<file path="src/rtl/pipe_ctrl.sv">
// -----------------------------------------------------------------------------
// pipe_ctrl -- five-stage pipeline hazard / stall / trap controller
//
// Purpose:
//   Produces the per-stage clock enables and flushes for an IF/ID/EX/MEM/WB
//   pipeline. It handles EX-stage exceptions (flush and redirect to the trap
//   vector), data-memory wait states with a bus-error timeout, taken branches
//   and load-use stalls. Enables and flushes are combinational from the current
//   state and inputs. The redirect, the bus error and the wait counter are
//   registered.
//
// Ports:
//   i_clk               clock
//   i_rst_n             asynchronous active-low reset
//   i_exception_code_e  EX-stage exception code, 4'b1111 = none
//   i_trap_pc           trap vector target (XW bits)
//   i_mem_req_m         MEM-stage instruction accesses data memory
//   i_mem_ack           data memory completes the access this cycle
//   i_load_use_haz      ID instruction needs a load result from EX
//   i_branch_taken_e    EX branch/jump taken
//   o_pc_en .. o_mem_wb_en              stage clock enables
//   o_if_id_flush .. o_ex_mem_flush     stage flushes
//   o_redirect_valid / o_redirect_pc    PC redirect to the trap vector
//   o_bus_err           one-cycle memory-timeout pulse
//   o_state             RUN=00, MEM_WAIT=01, TRAP_FLUSH=10
// -----------------------------------------------------------------------------

`ifndef XLEN_32b
`define XLEN_32b 1
`endif
`ifndef XLEN_64b
`define XLEN_64b 2
`endif

module pipe_ctrl #(
  parameter int XLEN        = `XLEN_64b,
  parameter int MEM_TIMEOUT = 15,
  localparam int XW         = 1 << (XLEN + 4)
) (
  input  logic          i_clk,
  input  logic          i_rst_n,
  input  logic [3:0]    i_exception_code_e,
  input  logic [XW-1:0] i_trap_pc,
  input  logic          i_mem_req_m,
  input  logic          i_mem_ack,
  input  logic          i_load_use_haz,
  input  logic          i_branch_taken_e,
  output logic          o_pc_en,
  output logic          o_if_id_en,
  output logic          o_id_ex_en,
  output logic          o_ex_mem_en,
  output logic          o_mem_wb_en,
  output logic          o_if_id_flush,
  output logic          o_id_ex_flush,
  output logic          o_ex_mem_flush,
  output logic          o_redirect_valid,
  output logic [XW-1:0] o_redirect_pc,
  output logic          o_bus_err,
  output logic [1:0]    o_state
);

  localparam int CNT_W = $clog2(MEM_TIMEOUT + 1);
  // Counter value seen in the last MEM_WAIT cycle before a timeout fires.
  localparam logic [CNT_W-1:0] CNT_LAST = CNT_W'(MEM_TIMEOUT - 1);
  localparam logic [3:0] EXC_NONE = 4'b1111;

  // Bit positions inside the packed enable / flush vectors.
  localparam int EN_PC     = 4;
  localparam int EN_IF_ID  = 3;
  localparam int EN_ID_EX  = 2;
  localparam int EN_EX_MEM = 1;
  localparam int EN_MEM_WB = 0;
  localparam int FL_IF_ID  = 2;
  localparam int FL_ID_EX  = 1;
  localparam int FL_EX_MEM = 0;

  typedef enum logic [1:0] {
    ST_RUN        = 2'b00,
    ST_MEM_WAIT   = 2'b01,
    ST_TRAP_FLUSH = 2'b10
  } state_e;

  state_e           state_reg, state_next;
  logic [CNT_W-1:0] cnt_reg, cnt_next;
  logic [XW-1:0]    redirect_pc_reg, redirect_pc_next;
  logic             redirect_valid_reg, redirect_valid_next;
  logic             bus_err_reg, bus_err_next;

  logic [4:0]       en_next;
  logic [2:0]       flush_next;
  logic [4:0]       en_gated;
  logic [2:0]       flush_gated;

  logic             exc_e;
  logic             mem_stall;
  logic             wait_timeout;

  assign exc_e        = (i_exception_code_e != EXC_NONE);
  assign mem_stall    = i_mem_req_m & ~i_mem_ack;
  assign wait_timeout = (cnt_reg == CNT_LAST);

  // ---------------------------------------------------------------------------
  // State register plus registered redirect, bus-error pulse and wait counter.
  // ---------------------------------------------------------------------------
  always_ff @(posedge i_clk or negedge i_rst_n) begin
    if (!i_rst_n) begin
      state_reg          <= ST_RUN;
      cnt_reg            <= '0;
      redirect_pc_reg    <= '0;
      redirect_valid_reg <= 1'b0;
      bus_err_reg        <= 1'b0;
    end else begin
      state_reg          <= state_next;
      cnt_reg            <= cnt_next;
      redirect_pc_reg    <= redirect_pc_next;
      redirect_valid_reg <= redirect_valid_next;
      bus_err_reg        <= bus_err_next;
    end
  end

  // ---------------------------------------------------------------------------
  // Next-state and same-cycle enables / flushes.
  // ---------------------------------------------------------------------------
  always_comb begin
    state_next       = state_reg;
    cnt_next         = cnt_reg;
    redirect_pc_next = redirect_pc_reg;
    bus_err_next     = 1'b0;
    en_next          = 5'b11111;
    flush_next       = 3'b000;

    case (state_reg)
      ST_MEM_WAIT: begin
        // The pipe is frozen. Exceptions and hazards are ignored because the
        // stalled EX instruction presents them again once the pipe moves.
        if (i_mem_ack) begin
          // Ack wins over a coincident timeout: the access completed.
          state_next = ST_RUN;
        end else if (wait_timeout) begin
          en_next                = 5'b00000;
          flush_next[FL_EX_MEM]  = 1'b1;
          redirect_pc_next       = i_trap_pc;
          bus_err_next           = 1'b1;
          state_next             = ST_TRAP_FLUSH;
        end else begin
          en_next = 5'b00000;
          // Saturate so the counter can never wrap back into a live range.
          if (cnt_reg != {CNT_W{1'b1}}) begin
            cnt_next = cnt_reg + CNT_W'(1);
          end
        end
      end

      ST_TRAP_FLUSH: begin
        // Single cycle in which the redirect is visible. Kill the wrong-path
        // fetch that is sitting in IF/ID.
        flush_next[FL_IF_ID] = 1'b1;
        state_next           = ST_RUN;
      end

      default: begin
        // RUN. The unreachable encoding 2'b11 behaves exactly like RUN.
        state_next = ST_RUN;
        if (exc_e) begin
          flush_next       = 3'b111;
          redirect_pc_next = i_trap_pc;
          state_next       = ST_TRAP_FLUSH;
        end else if (mem_stall) begin
          en_next    = 5'b00000;
          cnt_next   = '0;
          state_next = ST_MEM_WAIT;
        end else if (i_branch_taken_e) begin
          // A taken branch already discards the younger instructions, so a
          // coincident load-use stall would only waste a cycle.
          flush_next[FL_IF_ID] = 1'b1;
          flush_next[FL_ID_EX] = 1'b1;
        end else if (i_load_use_haz) begin
          // Hold PC and IF/ID. Insert a bubble into EX.
          en_next[EN_PC]       = 1'b0;
          en_next[EN_IF_ID]    = 1'b0;
          flush_next[FL_ID_EX] = 1'b1;
        end
      end
    endcase

    redirect_valid_next = (state_next == ST_TRAP_FLUSH);
  end

  // ---------------------------------------------------------------------------
  // While reset is asserted every enable and flush is held low immediately,
  // without waiting for a clock edge.
  // ---------------------------------------------------------------------------
  genvar gi;
  generate
    for (gi = 0; gi < 5; gi++) begin : g_en_gate
      assign en_gated[gi] = en_next[gi] & i_rst_n;
    end
    for (gi = 0; gi < 3; gi++) begin : g_flush_gate
      assign flush_gated[gi] = flush_next[gi] & i_rst_n;
    end
  endgenerate

  assign o_pc_en          = en_gated[EN_PC];
  assign o_if_id_en       = en_gated[EN_IF_ID];
  assign o_id_ex_en       = en_gated[EN_ID_EX];
  assign o_ex_mem_en      = en_gated[EN_EX_MEM];
  assign o_mem_wb_en      = en_gated[EN_MEM_WB];
  assign o_if_id_flush    = flush_gated[FL_IF_ID];
  assign o_id_ex_flush    = flush_gated[FL_ID_EX];
  assign o_ex_mem_flush   = flush_gated[FL_EX_MEM];

  assign o_redirect_valid = redirect_valid_reg;
  assign o_redirect_pc    = redirect_pc_reg;
  assign o_bus_err        = bus_err_reg;
  assign o_state          = state_reg;

endmodule
</file>
<file path="config.mk">
export PLATFORM = ihp-sg13g2
export DESIGN_NAME = pipe_ctrl
export DESIGN_NICKNAME = d
export VERILOG_FILES = /design/src/rtl/pipe_ctrl.sv
export SDC_FILE = /design/constraint.sdc
export NUM_CORES = 1
export LEC_CHECK = 0
export ABC_AREA = 1
export BUFFER_PORTS_ARGS = -buffer_cell sg13g2_buf_2
export CAP_MARGIN = 20
export CORE_ASPECT_RATIO = 1.2
export CORE_MARGIN = 20
export CORE_UTILIZATION = 49
export CTS_CLUSTER_DIAMETER = 200
export DETAILED_ROUTE_END_ITERATION = 8
export MAX_ROUTING_LAYER = Metal4
export PLACE_DENSITY = 0.82
export SLEW_MARGIN = 20
export SYNTH_ARGS = -nofsm -noshare
export SYNTH_HDL_FRONTEND = slang
export SYNTH_SLANG_ARGS = --single-unit
</file>
<file path="constraint.sdc">
create_clock -name i_clk -period 1.2 [get_ports i_clk]
set_input_delay 0.24 -clock i_clk [delete_from_list [all_inputs] [get_ports i_clk]]
set_output_delay 0.24 -clock i_clk [all_outputs]
set_load 0.005 [all_outputs]
</file>
==> flow_summary.json, run 1 <==
{
  "status": "finished, violations left",
  "violations": "max-fanout violations, negative setup slack",
  "viasPerCell": 5.34,
  "insertion_delay_ns": 0.33,
  "cp-end-kind": "primary output",
  "worstHoldStart": "i_trap_pc[33]",
  "critPathLaunch": "o_state[0]",
  "antenna_found_initial": 0,
  "core_area_um2": 11300,
  "layout-drive-gt1-share": 0.415,
  "core.rowCount": 30,
  "synthesis.nets": 429,
  "syn_area_um2": 5850,
  "arrival_ns": 1.17,
  "numPortBuffers": 149,
  "gr-usage-all-layers": 0.129,
  "routed_wirelength_um": 15500,
  "startpoint_type": "flop",
  "route.antenna.remaining_nets": 0,
  "wl_metal3_um": 5970,
  "rr_endpoint": "cnt_reg[0]",
  "reg2regPathDepth": 16,
  "syn_to_final_growth_pct": 44.7,
  "cts_made_buffers": 17,
  "vias": 3189,
  "power.density_nw_per_um2": 1130,
  "final_max_slew_viol_count": 0,
  "seqCellArea_um2": 3480,
  "dr.pass1.iters": 5,
  "clock_path_buffers": 2,
  "synth_cells": 355,
  "htreeDepth": 4,
  "path_class": "reg -> out",
  "whs_ns": 0.0636,
  "largest_reg_flops": 64,
  "post_synth.cell_area_avg_um2": 16.5,
  "nWellTaps": 0,
  "cp.required_ns": 0.96,
  "setup_violations": 17,
  "place_hpwl_um": 11700,
  "r2r_slack_ns": -0.10,
  "wl_per_cell_um": 26.0,
  "die_y_um": 160,
  "slew_headroom": 0.915,
  "start_util": 0.519,
  "drt_iter0_markers": 214,
  "nets": 664,
  "fmax_mhz": 708,
  "first_global_vias": 3266,
  "wl_metal4_um": 648,
  "setup_tns_ns": -1.59,
  "die_area_um2": 22300,
  "fillers": 505,
  "clock-sinks": 71,
  "die_w_um": 140,
  "ys_ff_latch": 71,
  "finalWorstSetupSlack_ns": -0.212,
  "ir_drop_mv": 18.8,
  "max_cap_viol_count": 0,
  "crit_end": "o_id_ex_flush",
  "period_needed_ns": 1.41,
  "cts_tree": "built",
  "power.leakage_nw": 245,
  "drc": 0,
  "hp-class": "in -> reg",
  "grt_max_degree": 17,
  "rr_startpoint": "o_state[0]",
  "num_antenna_cells": 0,
  "post-route-period-util": 1.18,
  "multiInputGateArea_um2": 2100,
  "crit_fanout": 4,
  "synth.yosys.warnings": 1,
  "cts-root-buf": "buf_4",
  "rsz0062_at_grt": "yes",
  "yosysSeqAreaShare": 0.595,
  "synth_cell_types": 17,
  "finalPower_mw": 9.59,
  "worst_pin_slew_ns": 0.212,
  "gp_congestion": 0.734,
  "grt_pass1_wl_um": 22600,
  "ios": 150,
  "finalClockSkew_ns": 0.00337,
  "hold_violations": 0,
  "path_clk_slew_ns": 0.03,
  "grt_overflow_total": 0,
  "drv_fanout": 1,
  "metal2_length_um": 8880
}
-- cells in the mapped netlist, drive strengths merged --
library cell | number | area (µm²)
a21oi | 7 | 63.5
buf | 25 | 334
dfrbpq | 71 | 3480
inv | 10 | 58.1
nand2 | 151 | 1100
nand3 | 68 | 617
nor2 | 14 | 112
nor2b | 2 | 18.1
nor3 | 2 | 18.1
o21ai | 4 | 36.3
xnor2 | 1 | 14.5
-- through the flow --
step / worst slack (ns) / instance area (µm²) / util / cells
5_1_grt: -0.290 / 8460 / 0.751 / 597
3_3_place_gp: 0.0772 / 7390 / 0.656 / 538
4_1_cts: -0.153 / 8090 / 0.718 / 595
2_1_floorplan: 0.213 / 5850 / - / 355
6_report: -0.212 / 8460 / 0.751 / 597
3_5_place_dp: 0.0206 / 7390 / 0.656 / 538
-- logic make-up after synthesis --
group | Yosys count | synth area share
buffers and inverters | 35 | 0.0670
XOR/XNOR | 1 | 0.00248
AO/OA/AOI/OAI | 11 | 0.0171
AND/OR/NAND/NOR | 237 | 0.319
flip-flops | 71 | 0.595
-- metal layers --
| metal | up-vias | part of all wire | track usage |
|---|---|---|---|
| Metal3 | 97 | 0.39 | 0.129 |
| Metal2 | 1419 | 0.57 | 0.254 |
| Metal4 | 0 | 0.042 | 0.00310 |
| Metal5 | - | 0 | - |
| Metal1 | 1673 | - | - |
-- cell type report --
cell class / count / share of cell area
Multi-Input combinational cell: 249 / 0.248
Inverter: 10 / 0.00729
Timing Repair Buffer: 241 / 0.281
Clock buffer: 17 / 0.0463
Sequential cell: 71 / 0.411
Clock inverter: 9 / 0.00579
-- layout by cell type (no fill, tap or decap), drive strengths merged --
cell	count
o21ai	4
dfrbpq	71
nor2b	2
buf	258
nand2	151
a21oi	7
xnor2	1
inv	19
nor2	14
nand3	68
nor3	2
-- critical path, cell delays in order, from the launching register on --
cell and delay, ns:
dfrbpq_2 0.20, buf_2 0.08, xnor2_1 0.15, buf_1 0.13, nand2_2 0.08, a21oi_1 0.10, buf_2 0.09
-- timing repair --
item,4_1_cts,5_1_grt
endpoints found under the hold margin,0,0
setup endpoints to repair,8,41
hold buffers,0,0
resized for setup,12,69
setup buffers,32,12
pin swaps,8,7
-- worst min-delay path by stage --
| stage | to | slack (ns) | cells past startpoint |
|---|---|---|---|
| finish | o_redirect_pc[33] | 0.06 | 3 |
| global route | o_redirect_pc[33] | 0.05 | 3 |
| CTS | o_redirect_pc[21] | 0.05 | 3 |
| detailed placement | o_redirect_pc[11] | 0.29 | 2 |
| global placement | o_redirect_pc[23] | 0.29 | 2 |
| floorplan | cnt_reg[2] | 0.28 | 2 |
-- where the power goes --
part / total (mW) / switching [mW] / internal (mW)
logic: 2.89 / 1.31 / 1.58
registers: 5.02 / 0.362 / 4.66
clock network: 1.68 / 0.657 / 1.03
total: 9.59 / 2.32 / 7.27
Note: power is estimated with default switching activity, not from simulation.
==> run 2, diff against run 1 <==
--- a/config.mk
+++ b/config.mk
@@ -13,7 +13,6 @@
 export CORE_UTILIZATION = 49
 export CTS_CLUSTER_DIAMETER = 200
 export DETAILED_ROUTE_END_ITERATION = 8
-export MAX_ROUTING_LAYER = Metal4
 export PLACE_DENSITY = 0.82
 export SLEW_MARGIN = 20
 export SYNTH_ARGS = -nofsm -noshare
==> run 2 against run 1 <==
Effect of this change: the flow still finishes with violations (max-fanout violations, negative setup slack); fmax fell by 0.45%; via count is 0.66% lower; flip-flop and latch count stayed put; register-to-register slack is essentially flat; total power decreased by 0.37%; non-clock buffer count shrank 3; global-route usage decreased by 3.6 points; critical endpoint unchanged; largest power group unchanged.
==> flow_summary.json, run 2 (synthesized netlist as in run 1, its figures left out) <==
{
  "rsz0062_at_grt": "yes",
  "cp_slowest_stage_delay_ns": 0.20,
  "cts-root-buf": "buf_4",
  "path_class": "reg -> out",
  "slowest_stage": "dfrbpq_2",
  "setup_violations": 28,
  "route.antenna.remaining_nets": 0,
  "violations": "max-fanout violations, negative setup slack",
  "slew_headroom": 0.916,
  "power.density_nw_per_um2": 1140,
  "fin_cells": 594,
  "first_global_vias": 3261,
  "die_area_um2": 22300,
  "metal2_length_um": 8960,
  "worst_pin_slew_ns": 0.210,
  "drt_iter0_markers": 176,
  "startpoint_type": "flop",
  "start_util": 0.519,
  "dr.pass1.iters": 4,
  "place_inst": 538,
  "insertion_delay_ns": 0.33,
  "vias": 3168,
  "internal_power_mw": 7.25,
  "gr-usage-all-layers": 0.0923,
  "core_area_um2": 11300,
  "place_hpwl_um": 11700,
  "p_switching_mw": 2.31,
  "arrival_ns": 1.18,
  "final_max_slew_viol_count": 0,
  "viasPerCell": 5.33,
  "die_w_um": 140,
  "wl_per_cell_um": 26.1,
  "use_metal3": 0.130,
  "num_antenna_cells": 0,
  "grt_overflow_total": 0,
  "routed_wirelength_um": 15500,
  "nWellTaps": 0,
  "path_clk_slew_ns": 0.04,
  "cts_made_buffers": 17,
  "core.rowCount": 30,
  "metal4_usage": 0.00310,
  "crit_fanout": 4,
  "status": "finished, violations left",
  "p_sw_frac": 0.242,
  "cts_tree": "built",
  "final_cell_mix": "buf_2 (170), nand2_1 (133), dfrbpq_1 (69)",
  "clock-sinks": 71,
  "drv_fanout": 1,
  "grt_pass1_wl_um": 22500,
  "largest_reg_flops": 64,
  "hp-class": "in -> reg",
  "htreeDepth": 4,
  "power.leakage_nw": 247,
  "antenna_found_initial": 0,
  "setup_tns_ns": -1.80,
  "nets": 661,
  "design_area_um2": 8420,
  "ios": 150,
  "final_common_cell": "buf_2",
  "syn_to_final_growth_pct": 44.0,
  "drc": 0,
  "hold_violations": 0,
  "p_comb_frac": 0.299,
  "finalWorstSetupSlack_ns": -0.218,
  "clock_path_buffers": 2,
  "period_needed_ns": 1.42,
  "fillers": 510,
  "fmax_mhz": 705,
  "ir_drop_mv": 18.8,
  "numPortBuffers": 149,
  "dp_slack_ns": 0.0206,
  "grt_max_degree": 17,
  "cp.required_ns": 0.96,
  "clkPwrFrac": 0.176,
  "gp_congestion": 0.586,
  "placed_cell_area_um2": 7390,
  "crit_path_cell_trace": "buf_2 > xnor2_1 > buf_1 > nand2_2 > a21oi_1 > buf_2",
  "post-route-period-util": 1.18,
  "wl_metal4_um": 493,
  "crit_top_cell": "buf_2",
  "pwr-share-seq": 0.525,
  "wl_metal3_um": 6030,
  "die_y_um": 160,
  "use_metal2": 0.251,
  "max_cap_viol_count": 0,
  "finalClockSkew_ns": 0.00536,
  "cp-end-kind": "primary output",
  "grt.busiest_layer": "Metal2",
  "layout-drive-gt1-share": 0.406
}
## run 2: final cells by class
cell class              instances  area (µm²)  share of cell area
clock buffers                  17         392              0.0465
clock inverters                 9        49.0             0.00582
inverters                      10        61.7             0.00733
multi-input cells             249        2080               0.247
flip-flops and latches         71        3480               0.413
repair buffers                238        2350               0.279
## run 2: metal layers
layer,part of all wire,vias up
Metal5,0.00090,-
Metal3,0.39,77
Metal2,0.58,1423
Metal4,0.032,2
Metal1,-,1666
## run 2: stage by stage
step / util / hold slack [ns] / total power, mW
final: 0.747 / 0.0683 / 9.56
after global routing: 0.747 / 0.0468 / 10.0
after CTS: 0.718 / 0.0528 / 9.18
after detailed placement: 0.656 / 0.291 / 7.45
after global placement: 0.656 / 0.288 / 7.36
after floorplan: - / 0.276 / 6.14
## run 2: timing repair
action,in CTS,in global routing
hold buffers,0,0
setup buffers,32,9
gates resized for setup,12,62
pin swaps,8,4
endpoints found under the setup margin,8,44
## run 2: power by group through the flow
stage / Combinational, mW / Clock (mW) / Sequential [mW]
global route: 3.14 / 1.79 / 5.09
detailed placement: 2.41 / 0 / 5.04
global placement: 2.34 / 0 / 5.02
finish: 2.86 / 1.68 / 5.02
CTS: 2.44 / 1.71 / 5.02
floorplan: 1.13 / 0 / 5.01
## run 2: final timing paths
path	start	depth (start not counted)	end	slack, ns
min in group asynchronous	i_rst_n	2	o_state[0]	0.23
setup / recovery	o_state[0]	6	o_id_ex_flush	-0.22
max in group asynchronous	i_rst_n	4	o_redirect_pc[26]	0.60
hold / removal	i_trap_pc[33]	3	o_redirect_pc[33]	0.07
setup reg to reg	o_state[0]	16	cnt_reg[0]	-0.11
hold reg to reg	o_redirect_pc[11]	2	o_redirect_pc[11]	0.30
## run 2: critical path, delay by kind of cell, from the launching register on
kind / cells / cell delay, ns
buffers and inverters: 3 / 0.30
flip-flops: 1 / 0.20
XOR/XNOR: 1 / 0.16
AO/OA/AOI/OAI: 1 / 0.10
AND/OR/NAND/NOR: 1 / 0.09
